`src/rtl/spsram_rr_arb_pkg.sv`:
```
// Shared types and width helpers for the round-robin single-port SRAM arbiter.
package spsram_rr_arb_pkg;

    // Wide enough for the largest legal requester count (16).
    localparam int TAG_IDW = 4;

    function automatic int idx_w(input int n);
        return (n <= 2) ? 1 : $clog2(n);
    endfunction

    typedef struct packed {
        logic               vld;
        logic [TAG_IDW-1:0] id;
    } tag_t;

endpackage

```
`src/rtl/spsram_rr_arb_rr_pick.sv`:
```
// Round-robin pick: lowest set request at or above ptr, wrapping to the bottom.
module spsram_rr_arb_rr_pick
    import spsram_rr_arb_pkg::*;
#(
    parameter int REQ_N = 4,
    parameter int IDW   = idx_w(REQ_N)
) (
    input  logic [REQ_N-1:0] req,
    input  logic [IDW-1:0]   ptr,
    output logic [REQ_N-1:0] gnt,
    output logic [IDW-1:0]   gnt_id
);

    logic [2*REQ_N-1:0] dbl;
    logic               found;

    // Lower copy masked below ptr, upper copy intact: first hit is the wrapped winner.
    always_comb begin
        dbl = {req, req};
        for (int i = 0; i < REQ_N; i++) begin
            if (i < int'(ptr)) dbl[i] = 1'b0;
        end
        found  = 1'b0;
        gnt_id = '0;
        for (int i = 0; i < 2*REQ_N; i++) begin
            if (!found && dbl[i]) begin
                found  = 1'b1;
                gnt_id = IDW'(i % REQ_N);
            end
        end
        gnt = '0;
        if (found) gnt[gnt_id] = 1'b1;
    end

endmodule

```
`src/rtl/spsram_rr_arb.sv`:
```
// Round-robin arbiter sharing one latency-pipelined single-port SRAM between
// REQ_N requesters, returning read data as a one-hot response LATENCY_N cycles later.
module spsram_rr_arb
    import spsram_rr_arb_pkg::*;
#(
    parameter int W         = 32,
    parameter int N         = 128,
    parameter int LATENCY_N = 1,
    parameter int REQ_N     = 4,
    localparam int AW       = idx_w(N),
    localparam int IDW      = idx_w(REQ_N)
) (
    input  logic                clk,
    input  logic                rst,
    input  logic [REQ_N-1:0]    req_vld,
    input  logic [REQ_N-1:0]    req_wen,
    input  logic [REQ_N*AW-1:0] req_addr,
    input  logic [REQ_N*W-1:0]  req_din,
    output logic [REQ_N-1:0]    req_rdy,
    output logic [REQ_N-1:0]    rsp_vld_r,
    output logic [W-1:0]        rsp_dout,
    output logic                sram_en,
    output logic                sram_wen,
    output logic [AW-1:0]       sram_addr,
    output logic [W-1:0]        sram_din,
    input  logic [W-1:0]        sram_dout_r,
    output logic                busy_r
);

    logic [IDW-1:0]       ptr_q, ptr_d;
    logic [IDW-1:0]       gnt_id;
    logic [REQ_N-1:0]     gnt;
    logic [LATENCY_N-1:0] tag_vld;
    tag_t                 tag_last;

    spsram_rr_arb_rr_pick #(
        .REQ_N (REQ_N),
        .IDW   (IDW)
    ) u_pick (
        .req    (req_vld),
        .ptr    (ptr_q),
        .gnt    (gnt),
        .gnt_id (gnt_id)
    );

    assign req_rdy = gnt;

    // gnt_id is 0 when idle, so addr/din stay defined.
    always_comb begin
        sram_en   = |gnt;
        sram_wen  = sram_en & req_wen[gnt_id];
        sram_addr = req_addr[int'(gnt_id)*AW +: AW];
        sram_din  = req_din[int'(gnt_id)*W +: W];
    end

    always_comb begin
        ptr_d = ptr_q;
        if (sram_en) ptr_d = (gnt_id == IDW'(REQ_N-1)) ? '0 : gnt_id + 1'b1;
    end

    always_ff @(posedge clk or posedge rst) begin
        if (rst) ptr_q <= '0;
        else     ptr_q <= ptr_d;
    end

    // Requester-ID pipe running in lockstep with the SRAM read pipeline.
    for (genvar k = 0; k < LATENCY_N; k++) begin : g_tag
        tag_t tag_d, tag_q;
        if (k == 0) begin : g_head
            always_comb begin
                tag_d.vld = sram_en & ~sram_wen;
                tag_d.id  = TAG_IDW'(gnt_id);
            end
        end else begin : g_body
            always_comb tag_d = g_tag[k-1].tag_q;
        end
        always_ff @(posedge clk or posedge rst) begin
            if (rst) tag_q <= '0;
            else     tag_q <= tag_d;
        end
        assign tag_vld[k] = tag_q.vld;
    end

    assign tag_last = g_tag[LATENCY_N-1].tag_q;

    always_comb begin
        rsp_vld_r = '0;
        for (int k = 0; k < REQ_N; k++) begin
            rsp_vld_r[k] = tag_last.vld && (tag_last.id == TAG_IDW'(k));
        end
    end

    assign rsp_dout = sram_dout_r;
    assign busy_r   = |tag_vld;

endmodule
```
`config.mk`:
```
export PLATFORM = asap7
export DESIGN_NAME = spsram_rr_arb
export DESIGN_NICKNAME = d
export VERILOG_FILES = /design/src/rtl/spsram_rr_arb_pkg.sv /design/src/rtl/spsram_rr_arb_rr_pick.sv /design/src/rtl/spsram_rr_arb.sv
export SDC_FILE = /design/constraint.sdc
export NUM_CORES = 1
export LEC_CHECK = 0
export ABC_AREA = 0
export ABC_CLOCK_PERIOD_IN_PS = 470
export BUFFER_PORTS_ARGS = -buffer_cell BUFx4_ASAP7_75t_R
export CORE_ASPECT_RATIO = 1.5
export CORE_MARGIN = 2
export CORE_UTILIZATION = 31
export CORNER = BC
export CTS_BUF_LIST = BUFx2_ASAP7_75t_R BUFx4_ASAP7_75t_R BUFx8_ASAP7_75t_R
export DETAILED_ROUTE_END_ITERATION = 12
export PLACE_DENSITY_LB_ADDON = 0.3
export SLEW_MARGIN = 40
export SYNTH_ARGS = -nofsm -noshare
export SYNTH_HDL_FRONTEND = slang
export SYNTH_SLANG_ARGS = --single-unit
```
`constraint.sdc`:
```
# times in ps, capacitances in fF
create_clock -name clk -period 470 [get_ports clk]
set_clock_uncertainty 15 [all_clocks]
set_input_delay 23.5 -clock clk [delete_from_list [all_inputs] [get_ports clk]]
set_output_delay 23.5 -clock clk [all_outputs]
set_load 2 [all_outputs]
```
# Yosys cells after proc, flatten, opt, wreduce, memory -nomap -nowiden
# Cells that the tools add are included.
# Widths: inputs -> output; s select.
dict set report totals {
  register_bits 5
  latch_bits 0
  ramBits 0
  romBits 0
  input_bits 198
  output_inout_bits 82
  word_cells 64
  mem_count 0
}
dict set report op_classes {
  addsub 1
  n_mul 1
  div_mod_pow 0
  order_cmp 5
  eq_ne 4
  shifts 2
  muxes 24
  bitwise_logic 3
  reduce_logical 21
}
# operator count
set ops {}
lappend ops {{$shiftx 128x8->32} 1}
lappend ops {{$shiftx 28x6->7} 1}
lappend ops {{$mux 1} 14}
lappend ops {{$mux 2} 7}
lappend ops {{$logic_and 1x1->1} 12}
lappend ops {{$logic_not 1->1} 7}
lappend ops {{$eq 2x2->1 const B} 3}
lappend ops {{$mul 2x3->5 const B} 1}
lappend ops {{$logic_not 4->1} 1}
lappend ops {{$lt 1x2->1 const A} 2}
lappend ops {{$mux 4} 1}
lappend ops {{$reduce_or 4->1} 1}
lappend ops {{$lt 2x3->1 const B} 1}
lappend ops {{$add 2x1->2 const B} 1}
lappend ops {{$and 1x1->1} 2}
lappend ops {{$bmux 1 s2} 1}
lappend ops {{$demux 1 s2} 1}
lappend ops {{$eq 2x1->1 const B} 1}
lappend ops {{$ge 2x1->1 const B} 1}
lappend ops {{$lt 2x2->1 const A} 1}
lappend ops {{$not 1->1} 1}

# Depth between registers and ports, before layout
# Gate-level depths: netlist of the first run.
dict set report depth {
  ltp_word 33
  depth_mapped 8
  ltp_nobuf 6
}

# Cells and area by module
# A second synthesis of the first run with hierarchy kept.
dict set report unflattened {
  cells_unflattened 394
  hier_area_um2 35.473
}
# module instances cells_each area_per_inst_um2 seq_area_each_um2
set by_module_without_submodules {}
lappend by_module_without_submodules {spsram_rr_arb 1 365 32.455 1.895}
lappend by_module_without_submodules {spsram_rr_arb_rr_pick 1 29 3.018 0.000}

# Least setup slack after synthesis of the first run
# OpenSTA, ideal clock, no wires.
dict set report synth_path {
  path_kind {reg-to-output}
  start {register ptr_q[1]}
  end {output port sram_addr[3]}
  t_arrival_ps 184.3
  t_required_ps 431.5
  slack_ps 247.2
  path_stages_with_launch 8
  n_path_buf 3
  cell_sequence {DFFASRHQNx1 > AND2x2 > AO21x1 > AO221x1 > BUFx3 > BUFx4f > BUFx3 > AOI21x1}
}
dict set report synth_via {
  elab_chain_cells 26
  elab_cells_between_ends 36
  classes_between {mul (1); order compare (3); shift (1); mux (17); reduce/logical (14)}
}
# item line
set synth_lines {}
lappend synth_lines {{start, declared} spsram_rr_arb.sv:30} ;# logic [IDW-1:0] ptr_q, ptr_d;
lappend synth_lines {{start signal, assigned} spsram_rr_arb.sv:63} ;# else ptr_q <= ptr_d;
lappend synth_lines {{$lt 1x2->1} spsram_rr_arb_rr_pick.sv:21} ;# if (i < int'(ptr)) dbl[i] = 1'b0;
lappend synth_lines {{$mux 1} spsram_rr_arb_rr_pick.sv:21}
lappend synth_lines {{$mux 1} spsram_rr_arb_rr_pick.sv:26} ;# if (!found && dbl[i]) begin
lappend synth_lines {{$logic_not 1->1} spsram_rr_arb_rr_pick.sv:26}
lappend synth_lines {{$logic_and 1x1->1} spsram_rr_arb_rr_pick.sv:26}
lappend synth_lines {{$mux 1} spsram_rr_arb_rr_pick.sv:26}
lappend synth_lines {{$logic_not 1->1} spsram_rr_arb_rr_pick.sv:26}
lappend synth_lines {{$logic_and 1x1->1} spsram_rr_arb_rr_pick.sv:26}
lappend synth_lines {{(+10 left out)} -}
lappend synth_lines {{$logic_not 1->1} spsram_rr_arb_rr_pick.sv:26}
lappend synth_lines {{$logic_and 1x1->1} spsram_rr_arb_rr_pick.sv:26}
lappend synth_lines {{$mux 1} spsram_rr_arb_rr_pick.sv:26}
lappend synth_lines {{$logic_not 1->1} spsram_rr_arb_rr_pick.sv:26}
lappend synth_lines {{$logic_and 1x1->1} spsram_rr_arb_rr_pick.sv:26}
lappend synth_lines {{$mux 2 *} spsram_rr_arb_rr_pick.sv:26}
lappend synth_lines {{$mul 2x3->5 *} spsram_rr_arb.sv:52} ;# sram_addr = req_addr[int'(gnt_id)*AW +: AW];
lappend synth_lines {{$shiftx 28x6->7 *} spsram_rr_arb.sv:52}
lappend synth_lines {{end, declared} spsram_rr_arb.sv:24} ;# output logic [AW-1:0] sram_addr,
# Every way passes the cells marked *; elsewhere a longest branch is shown, timed or not.

# Final worst setup path of the first run
dict set report layout_path {
  start {register ptr_q[1]}
  end {output port sram_din[6]}
}
dict set report layout_via {
  elab_chain_cells 25
  elab_cells_between_ends 35
  classes_between {order compare (3); shift (1); mux (17); reduce/logical (14)}
}
# item line
set layout_lines {}
lappend layout_lines {{$lt 1x2->1} spsram_rr_arb_rr_pick.sv:21}
lappend layout_lines {{$mux 1} spsram_rr_arb_rr_pick.sv:21}
lappend layout_lines {{$mux 1} spsram_rr_arb_rr_pick.sv:26}
lappend layout_lines {{$logic_not 1->1} spsram_rr_arb_rr_pick.sv:26}
lappend layout_lines {{$logic_and 1x1->1} spsram_rr_arb_rr_pick.sv:26}
lappend layout_lines {{$mux 1} spsram_rr_arb_rr_pick.sv:26}
lappend layout_lines {{$logic_not 1->1} spsram_rr_arb_rr_pick.sv:26}
lappend layout_lines {{$logic_and 1x1->1} spsram_rr_arb_rr_pick.sv:26}
lappend layout_lines {{(+9 left out)} -}
lappend layout_lines {{$mux 1} spsram_rr_arb_rr_pick.sv:26}
lappend layout_lines {{$logic_not 1->1} spsram_rr_arb_rr_pick.sv:26}
lappend layout_lines {{$logic_and 1x1->1} spsram_rr_arb_rr_pick.sv:26}
lappend layout_lines {{$mux 1} spsram_rr_arb_rr_pick.sv:26}
lappend layout_lines {{$logic_not 1->1} spsram_rr_arb_rr_pick.sv:26}
lappend layout_lines {{$logic_and 1x1->1} spsram_rr_arb_rr_pick.sv:26}
lappend layout_lines {{$mux 2 *} spsram_rr_arb_rr_pick.sv:26}
lappend layout_lines {{$shiftx 128x8->32 *} spsram_rr_arb.sv:53} ;# sram_din = req_din[int'(gnt_id)*W +: W];
lappend layout_lines {{end, declared} spsram_rr_arb.sv:25} ;# output logic [W-1:0] sram_din,
# Marks and branches as above.

==> results list, run 1 <==
- No sink is reached through more buffers than the 2 on the longest clock path.
- Worst path required time: 432 ps
- The final layout contains 675 nets.
- DRC viols: 0
- Number of storage elements in the synthesis netlist: 5
- The initial utilization of the core area, before any placement, comes to 31.70%.
- Power per Cell Area: 12700 nW/um2
- Relative to the synthesized area, the layout overhead comes to 51.85%.
- Fraction of layout cells with a size suffix above 1: 67.44%
- Ranked by total cell area, the synthesized netlist is headed by OA211x2 25%, AOI21x1 24%, AOI211x1 18%.
- TritonCTS built the clock tree.
- Xor and xnor area share after synthesis: 0%
* Fin crit share: 75.38%
* Kind of start point of the critical path: flop
- For the final routed database, the setup TNS stands at 0 ps.
- For this design the static power due to leakage is 31.26 nW.
- In this run the standard cell core region covers 117.9 um2.
- For this block, the routed nets add up to 1497 um of wire.
- The run finished with clean final reports.
* Clock sink total: 5
- Share of synthesized cell area in full adder, half adder and majority cells: 0%
* Buffer type at the clock tree root: BUFx4
- Highest-count cells in the layout ignoring fill and taps: 218 x BUFx4, 81 x OA211x2, 78 x AOI21x1
- The worst-case IR drop observed on VDD is 6.897 mV.
* List of cells traversed by the critical path: OA211x2, BUFx3, OA211x2, AOI211x1, AOI21x1, BUFx4
- Number of port buffers: 215
* Fmax achieved: 2.823 GHz
* Post-route worst hold slack: 1.798 ps
- Sequential cells were found to cover 5.072% of the synthesized design area.
- Crit-path most repeated cell: OA211x2
- Placer Congestion: 0.5688
- Cell accounting for the most synthesized area: OA211x2
* WP data arrival: 316 ps
* Ports: 280
- Global routing used 7.681% of the available tracks across all layers.
* Via density: 7.176
- Post-CTS clock slew at the launch and capture registers of the worst setup and hold paths: 8 ps
- Summed over all layers, the global routing overflow is 0.
* Routed len/inst: 2.608 um
- Final standard cell utilization of the core: 48.14%
- The worst setup path is captured at an output pin.
- Busiest grt layer: M3
- Number of violations reported at the end of detailed-routing iteration 0: 111
- By startpoint and endpoint, the worst setup path is classified as reg -> out.
- The floorplan step defined a die boundary enclosing 226.2 um2.
- Number of warnings reported in the yosys synthesis log: 1
* Final Slew Violations: 0
- For the pin with the worst max-slew slack, the measured transition is 224.0 ps.
- Setup violations, final: 0
- After Yosys synthesis, and, or, nand and nor cells account for 3.941% of the synthesized area.
* Biggest cell delay along the critical path: 54 ps
- Number of distinct library cells after synthesis: 25
- Global routing used 13.32% of the available M3 tracks.
* Area fraction in compound gates after synthesis: 71.05%
* First-pass detailed-route iteration total: 3
* M4 capacity usage during global routing: 4.209%
* Wire length of the first global-routing pass: 2216 um
- Normalized max-slew margin: 30.00%
- Depth of the CTS H-tree: 1
- The tool flagged a number of max-cap violations equal to 0.
* Area of the mapped netlist: 37.37 um2
- Number of instances in the synthesized netlist: 321
- Total CTS buffers: 3
- Clock insertion delay at the later pin of the skew report: 33 ps
- Avg Synthesized Cell Area: 0.1164 um2
- Entering global routing, the biggest net connects 81 pins.
- Die boundary height: 17.45 um
- The final route contains 4119 vias.
* Area share of the largest cell type after synthesis: 25.28%
- The smallest clock period supported by the final layout is computed as 354.3 ps.
- Main combinational cell family by area after synthesis: compound AO/OA/AOI/OAI gates
- Vias in the first global route: 4079
- Once detail routing completed, the nets flagged for antenna violations numbered 0.
- Post-DP HPWL: 1203 um
- Gates resized during post-CTS repair numbered 0.
* Worst Path Max Fanout: 80
- The floorplan has 49 rows.
- Global routing consumed, on the M2 layer, 12.31% of the routing resources.
- Die width: 12.96 um
- Hold Crit Class: in -> reg
- Most common cell after layout, fill and taps aside: BUFx4
- Diodes inserted: 0
- Final hold viol count: 0
* RSZ-0062 raised after global routing: no
* Critical path's slowest cell: DFFASRHQNx1
timing repair:
item | 4_1_cts | 5_1_grt
setup buffers | 0 | 0
endpoints found under the hold margin | 6 | 0
hold buffers | 3 | 0
worst max-delay path, delay by kind of cell, from the launching register on:
kind | cells | cell delay (ps)
buffers and inverters | 2 | 57
AOI/OAI and AO/OA | 4 | 106
DFF | 1 | 54
routing by layer:
metal | vias to the layer above | routed length (um)
M4 | 222 | 180
M2 | 2056 | 387
M1 | 1518 | -
M3 | 321 | 614
M5 | 2 | 314
M7 | - | 0
M6 | 0 | 0
logic make-up after synthesis:
| logic type | Yosys count |
|---|---|
| compound gates | 209 |
| flops | 5 |
| other cells | 1 |
| simple gates | 16 |
| buf+inv | 90 |
metrics by stage:
stage / power [mW] / instances / setup slack, ps / instance area [um2]
final: 0.7204 / 574 / 115.7 / 56.75
after CTS: 0.7239 / 574 / 149.3 / 56.75
after global placement: 0.6940 / 567 / 190.1 / 56.15
after floorplan: 0.5120 / 325 / 247.2 / 37.54
after detailed placement: 0.6974 / 567 / 185.3 / 56.15
after global routing: 0.7521 / 574 / 132.2 / 56.75
path summary, 6_finish.rpt:
check / slack [ps] / cells after the start / endpoint / start
worst max-delay path: 116 / 6 / sram_din[6] / ptr_q[1]
worst min-delay path: 2 / 3 / busy_r / req_wen[1]
worst max register to register: 194 / 5 / busy_r / ptr_q[1]
worst min register to register: 43 / 2 / ptr_q[0] / ptr_q[0]
max in group asynchronous: 422 / 4 / ptr_q[1] / rst
min in group asynchronous: 8 / 4 / g_tag[0].tag_q[1] / rst
power by group:
group | switching, mW | internal (mW) | total [mW]
logic | 0.332 | 0.329 | 0.661
registers | 0.00841 | 0.0265 | 0.0349
clock network | 0.00659 | 0.0178 | 0.0244
total | 0.347 | 0.374 | 0.720
flip-flops by register name (all words and copies together) (netlist names):
| name | flops |
|---|---|
| g_tag.tag_q | 2 |
| ptr_q | 2 |
| busy_r | 1 |
area by class of cell:
type                       count  area, um2
tap                           98      2.858
inverter                      12     0.5686
tie                            5     0.2187
timing repair buffer         225      22.77
fill                         658      61.13
sequential                     5      1.895
multi-input combinational    225      28.05
clock buffer                   4     0.3791
cell usage after synthesis:
library cell / count
AO21x1: 6
AOI211x1: 39
NOR2x2: 1
TIEHIx1: 1
NAND2x1: 2
BUFx3: 8
INVx1: 9
AO22x2: 1
BUFx12f: 4
OAI22x1: 1
OR4x1: 1
INVx2: 3
AO221x1: 1
DFFASRHQNx1: 5
NOR2x1: 2
AND2x2: 3
OAI21x1: 1
OA211x2: 81
OA21x2: 1
OR3x1: 2
AND3x1: 5
BUFx4f: 3
BUFx6f: 2
AOI21x1: 78
BUFx2: 61
Power figures use the tool's default switching activity.
==> run 2, diff against run 1 <==
Settings changed: ABC_CLOCK_PERIOD_IN_PS 470 to 290.
Clock period 470 ps to 290 ps, I/O delays scaled along.
==> run 2 against run 1 <==
Against the previous run:
- non-clock buffer count grew 14
- utilization grew 1.4 points
- design area grew 2.8%
- worst hold slack gained 3.8 ps
- global-route usage grew 0.22 points
- critical path depth is the same
- clock power grew 63%
==> results list, run 2 (synthesis results as in run 1) <==
* Outcome: completed
- GRT overflow: 0 (unchanged)
* Worst path required time: 261 ps (-171 ps)
- Time the final worst path needs with I/O delays and setup: 284.0 ps
* Die width: 12.96 um (unchanged)
- The worst hold slack came to 5.563 ps (+3.765 ps).
- Final Slew Violations: 0 (unchanged)
- The final weighted congestion in routability-driven placement came to 0.5786 (+1.7%).
* WP data arrival: 254 ps (-61 ps)
- The final-report hold violation count came to 0 (unchanged).
* Antenna violation net count after detailed routing: 0 (unchanged)
- The standby leakage power was 32.66 nW (+4.5%).
- Core Area: 117.9 um2 (unchanged)
* DRC viols: 0 (unchanged)
- The CTS clock-pin slew for the worst setup and hold paths is 8 ps (about the same).
- The clock insertion delay at the later pin of the skew report was 33 ps (about the same).
* Setup violations, final: 0 (unchanged)
- Diodes inserted: 0 (unchanged)
- Number of port buffers: 215 (unchanged)
* Critical path launch point: ptr_q[1]
- The maximum clock insertion buffer count was 2 (unchanged).
- The number of sinks on the clock net came to 5 (unchanged).
- FF-to-FF Start: ptr_q[1]
- The H-tree depth is 1 (unchanged).
- Setup repair after global routing left no endpoint under its margin.
* Power per Cell Area: 20620 nW/um2 (+62%)
* Worst Path Max Fanout: 45 (-44%)
- Worst slack at placement: 36.64 ps (-148.6 ps)
* Ports: 280 (unchanged)
- Fmax achieved: 3.521 GHz
- In this run the most critical hold path is launched from req_wen[1].
- Maximum number of pins on one net before global-route repair: 46 (-43%)
- Normalized max-slew margin: 69.71% (+40 points)
- The worst-case setup margin in the final layout was 6.007 ps (-109.7 ps).
* Filler Cell Count: 649 (-1.4%)
- The slowest stage of the critical path is the DFFASRHQNx1 cell.
- Std cell rows: 49 (unchanged)
- First-pass detailed-route iteration total: 3 (unchanged)
- The actual slew at the worst max-slew pin was 96.92 ps (-127.1 ps).
- Routed vias: 4170 (+1.2%)
* Vias in the first global route: 4139 (+1.5%)
* Kind of start point of the critical path: flop
- STA classifies the critical path endpoint as an output pin.
- Most common cell after layout, fill and taps aside: BUFx4
- Area taken by multi-input logic gates: 28.05 um2 (unchanged)
- Final Routed Wirelength: 1556 um (+3.9%)
- The root buffer cell chosen for the clock tree is BUFx4.
- Die boundary height: 17.45 um (unchanged)
- The area of the die is 226.2 um2 (unchanged).
- Post-DP HPWL: 1279 um (+6.4%)
- Biggest cell delay along the critical path: 50 ps (-4 ps)
- The setup TNS after final layout was 0 ps (unchanged).
- The critical path is of the reg -> out type.
- TritonCTS built the clock tree.
- All-layer global routing usage: 7.906% (+0.22 points)
- Total CTS buffers: 3 (unchanged)
* Initial cell density of the core: 31.70% (unchanged)
- The average vias per placed instance came to 7.092 (-1.2%).
- Final-stage net count: 689 (+2.1%)
- Compared with the post-synthesis result, the final layout area differs by 56.14%.
- Wire length of the first global-routing pass: 2264 um (+2.2%)
* Number of violations reported at the end of detailed-routing iteration 0: 63 (-43%)
- VDD IR max: 9.153 mV (+33%)
* Hold Crit Class: in -> reg
* Total area of sequential cells: 1.895 um2 (unchanged)
- Routed len/inst: 2.646 um (+1.5%)
* Max-capacitance violation count: 0 (unchanged)
- Leaving out fill and tap cells, the most frequent cells in the layout are 218 x BUFx4, 81 x OA211x2, 78 x AOI21x1.
* Fraction of layout cells with a size suffix above 1: 68.37% (+0.93 points)
- List of cells traversed by the critical path: OA211x2, OAI21x1, BUFx6f, AOI211x1, AOI21x1, BUFx4
- In the finished design, the share of the clock period the worst path needs comes to 97.93%.
run 2: changes by cell type in the layout (fill, tap and decap cells not counted):
| cell | delta |
|---|---|
| BUFx10 | +2 |
| BUFx3 | +7 |
| BUFx2 | +2 |
| BUFx6f | +3 |
run 2: final cells by class:
cell class,count,share of cell area [%]
well taps,98,4.898
clock buffers,4,0.6497
repair buffers,239,41.78
flip-flops and latches,5,3.248
tie cells,5,0.3748
multi-input cells,225,48.08
inverters,12,0.9745
run 2: what timing repair did:
item | 4_1_cts | 5_1_grt
resized for setup | 1 | 1
setup buffers | 2 | 4
hold buffers | 5 | 0
endpoints found under the hold margin | 6 | 0
pin swaps | 0 | 0
endpoints found under the setup margin | 4 | 14
run 2: through the flow:
stage                     total power [mW]  cell area, um2  util, %  cells
after floorplan                     0.8297           37.54        -    325
after CTS                            1.201           57.94    49.15    584
after global placement               1.132           56.96    48.32    573
after global routing                 1.259           58.35    49.50    588
final                                1.203           58.35    49.50    588
after detailed placement             1.144           56.96    48.32    573
run 2: layer usage:
metal | wire [um] | up-vias | GRT usage (%)
M1 | - | 1546 | -
M2 | 404 | 2077 | 12.21
M3 | 632 | 316 | 13.62
M4 | 178 | 229 | 4.298
M5 | 340 | 2 | 9.600
M6 | 0 | 0 | 0
M7 | 0 | - | 0
run 2: critical path: cells and delay by family (launching register included):
kind	cells	cell delay, ps
buffers and inverters	2	49
flip-flops	1	50
AO/OA/AOI/OAI	4	96
run 2: worst paths after layout:
path	to	slack, ps	cells after the start
setup / recovery	sram_din[21]	6	6
hold / removal	busy_r	6	4
setup reg to reg	busy_r	60	7
hold reg to reg	ptr_q[0]	44	2
max in group asynchronous	ptr_q[1]	242	5
min in group asynchronous	g_tag[0].tag_q[1]	7	5
run 2: power breakdown:
part           switching [mW]  internal (mW)  total (mW)  leakage, nW
Clock                  0.0108         0.0289      0.0397        0.272
Sequential             0.0123         0.0429      0.0552        0.591
Combinational           0.552          0.556        1.11         31.8
==> run 3, diff against run 2 <==
Settings changed: CORE_MARGIN 2 to 1, RECOVER_POWER set to 100.
==> run 3 against run 2 <==
Against the previous run:
- combinational power is essentially flat
- critical endpoint is now sram_din[8]
- sequential cell count is the same
- utilization shrank 0.30 points
- sequential power is essentially flat
- power shrank 1.6%
- setup slack lost 2.4 ps
- count of clock-buffer cells in the layout is the same
- critical path type unchanged
- design area shrank 0.60%
==> results list, run 3 (synthesis results as in run 1) <==
- The post-DP HPWL was 1080 um (-16%).
- The post-detailed-routing wire length is 1331 um (-14%).
- The H-tree depth was 1 (unchanged).
- The post-route non-filler standard cell count was 582 (-1.0%).
- Number of port buffers: 215 (unchanged)
* Die width: 10.96 um (-15%)
- Final standard cell utilization of the core: 49.20% (-0.30 points)
- The global-route M3 utilization is 17.53% (+3.9 points).
- Setup violations, final: 0 (unchanged)
* M2 global-route usage: 16.94% (+4.7 points)
- The M4 global-route usage is 3.276% (-1.0 points).
- The total power density per cell area came to 20410 nW/um2 (-1.0%).
- Via density: 6.971 (-1.7%)
- TritonCTS clock tree: done
* Wire length of the first global-routing pass: 2059 um (-9.1%)
- Time the final worst path needs with I/O delays and setup: 286.4 ps (+2.418 ps)
- The area of the die was 169.4 um2 (-25%).
* Worst slack at placement: 29.28 ps (-7.352 ps)
* Post-route worst hold slack: 4.470 ps (-1.093 ps)
- Compared with the post-synthesis result, the final layout area differs by 55.21%.
- Vias in the first global route: 4036 (-2.5%)
* Die boundary height: 15.45 um (-11%)
- Core Area: 117.9 um2 (unchanged)
- The max capacitance violation total came to 0 (unchanged).
- The worst hold path belongs to the class in -> reg.
- Routed len/inst: 2.287 um (-14%)
- The fraction of layout cells with a size suffix above 1 is 67.98% (-0.39 points).
- Ports: 280 (unchanged)
- The relative max-transition margin is 69.48% (-0.23 points).
- The sequential standard cell area was 1.895 um2 (unchanged).
- Total CTS buffers: 3 (unchanged)
- Cell area after placement: 56.85 um2 (-0.20%)
- The final-report hold violation count was 0 (unchanged).
* Worst setup path category: reg -> out
- The number of optimization iterations in the first detailed-route pass was 4 (+1).
- Biggest cell delay along the critical path: 48 ps (-2 ps)
- Leakage power figure: 32.47 nW (-0.58%)
- Final Slew Violations: 0 (unchanged)
- Bufs and invs on worst path: 2 (unchanged)
* Critical path's slowest cell: DFFASRHQNx1
- The starting DRC count in detailed routing was 127 (+100%).
- Total chip power: 1.184 mW (-1.6%)
- Setup repair after global routing left no endpoint under its margin.
- Worst Path Max Fanout: 54 (+20%)
* Maximum number of pins on one net before global-route repair: 81 (+76%)
- Cell family contributing the most delay on the critical path: compound AO/OA/AOI/OAI gates
- List of cells traversed by the critical path: AO21x2, OAI21x1, BUFx10, AOI211x1, AOI21x1, BUFx4
- Highest-count cells in the layout ignoring fill and taps: 219 x BUFx4, 81 x OA211x2, 78 x AOI21x1
- The global route total overflow is 0 (unchanged).
* Most common cell after layout, fill and taps aside: BUFx4
- VDD IR max: 6.237 mV (-32%)
- Post-CTS clock slew at the launch and capture registers of the worst setup and hold paths: 8 ps (about the same)
- The actual slew at the worst max-slew pin was 97.66 ps (+0.7361 ps).
- All-layer global routing usage: 9.226% (+1.3 points)
- Filler Cell Count: 626 (-3.5%)
- Post-layout instance area: 58.00 um2 (-0.60%)
* Setup Total Neg Slack: 0 ps (unchanged)
- CTS max path bufs: 2 (unchanged)
* Fmax achieved: 3.491 GHz (-0.84%)
- The final weighted congestion in routability-driven placement was 0.5486 (-5.2%).
* Busiest grt layer: M3
- The multi-input gate area in the final layout is 28.11 um2 (+0.21%).
- STA classifies the critical path startpoint as a flop.
* Clock insertion delay at the later pin of the skew report: 34 ps (about the same)
- Final-stage net count: 683 (-0.87%)
* DRC viols: 0 (unchanged)
* Worst Slack Setup Final: 3.589 ps (-2.418 ps)
- The worst endpoint required time came to 261 ps (about the same).
* Clock sink total: 5 (unchanged)
- The tree is rooted in a BUFx4.
- Std cell rows: 49 (unchanged)
- WP data arrival: 257 ps (+2 ps)
* Placed Instances: 571 (-0.35%)
- Initial cell density of the core: 31.70% (unchanged)
- The number of nets with antenna violations after detailed routing came to 0 (unchanged).
- STA classifies the critical path endpoint as an output pin.
* Routed vias: 4057 (-2.7%)
- The run finished with clean final reports.
- The diode insertion count for antenna repair came to 0 (unchanged).
- The ratio of final minimum period to clock period was 98.76% (+0.83 points).
==> run 3: timing repair <==
action,in CTS,in global routing
setup buffers,1,1
endpoints found under the hold margin,6,0
pin swaps,0,5
resized for setup,3,4
endpoints found under the setup margin,16,33
hold buffers,5,0
==> run 3: worst register-to-register path, stage delays in order (launching register included) <==
cell         delay (ps)
DFFASRHQNx1          48
AO21x1               25
NAND2x2              20
OAI21x1              17
BUFx10               28
INVx1                30
AND2x2               21
OR3x1                12
==> run 3: area by class of cell <==
cell class | instances | share of cell area, %
Multi-Input combinational cell | 225 | 48.47
Tap cell | 98 | 4.927
Inverter | 12 | 0.9553
Sequential cell | 5 | 3.268
Clock buffer | 4 | 0.6536
Tie cell | 5 | 0.3771
Timing Repair Buffer | 233 | 41.35
==> run 3: final timing paths <==
kind                             from           to  slack, ps  cells after the start
max                          ptr_q[0]  sram_din[8]          4                      6
min                        req_wen[1]       busy_r          4                      4
max reg2reg                  ptr_q[0]     ptr_q[1]         62                      7
min reg2reg                  ptr_q[0]     ptr_q[0]         43                      2
max in group asynchronous         rst     ptr_q[0]        240                      5
min in group asynchronous         rst       busy_r          9                      5
==> run 3: routing by layer <==
layer / vias up / wire length (um) / part of all wire (%)
M6: 0 / 1 / 0.075
M3: 317 / 614 / 46
M2: 2008 / 392 / 29
M7: - / 0 / 0
M4: 190 / 140 / 11
M5: 8 / 182 / 14
M1: 1534 / - / -
==> run 3: power breakdown <==
part           switching, mW  internal [mW]  leakage, nW
Clock                 0.0110         0.0289        0.272
Sequential            0.0120         0.0429        0.591
Combinational          0.544          0.545         31.6
Total                  0.567          0.617         32.5
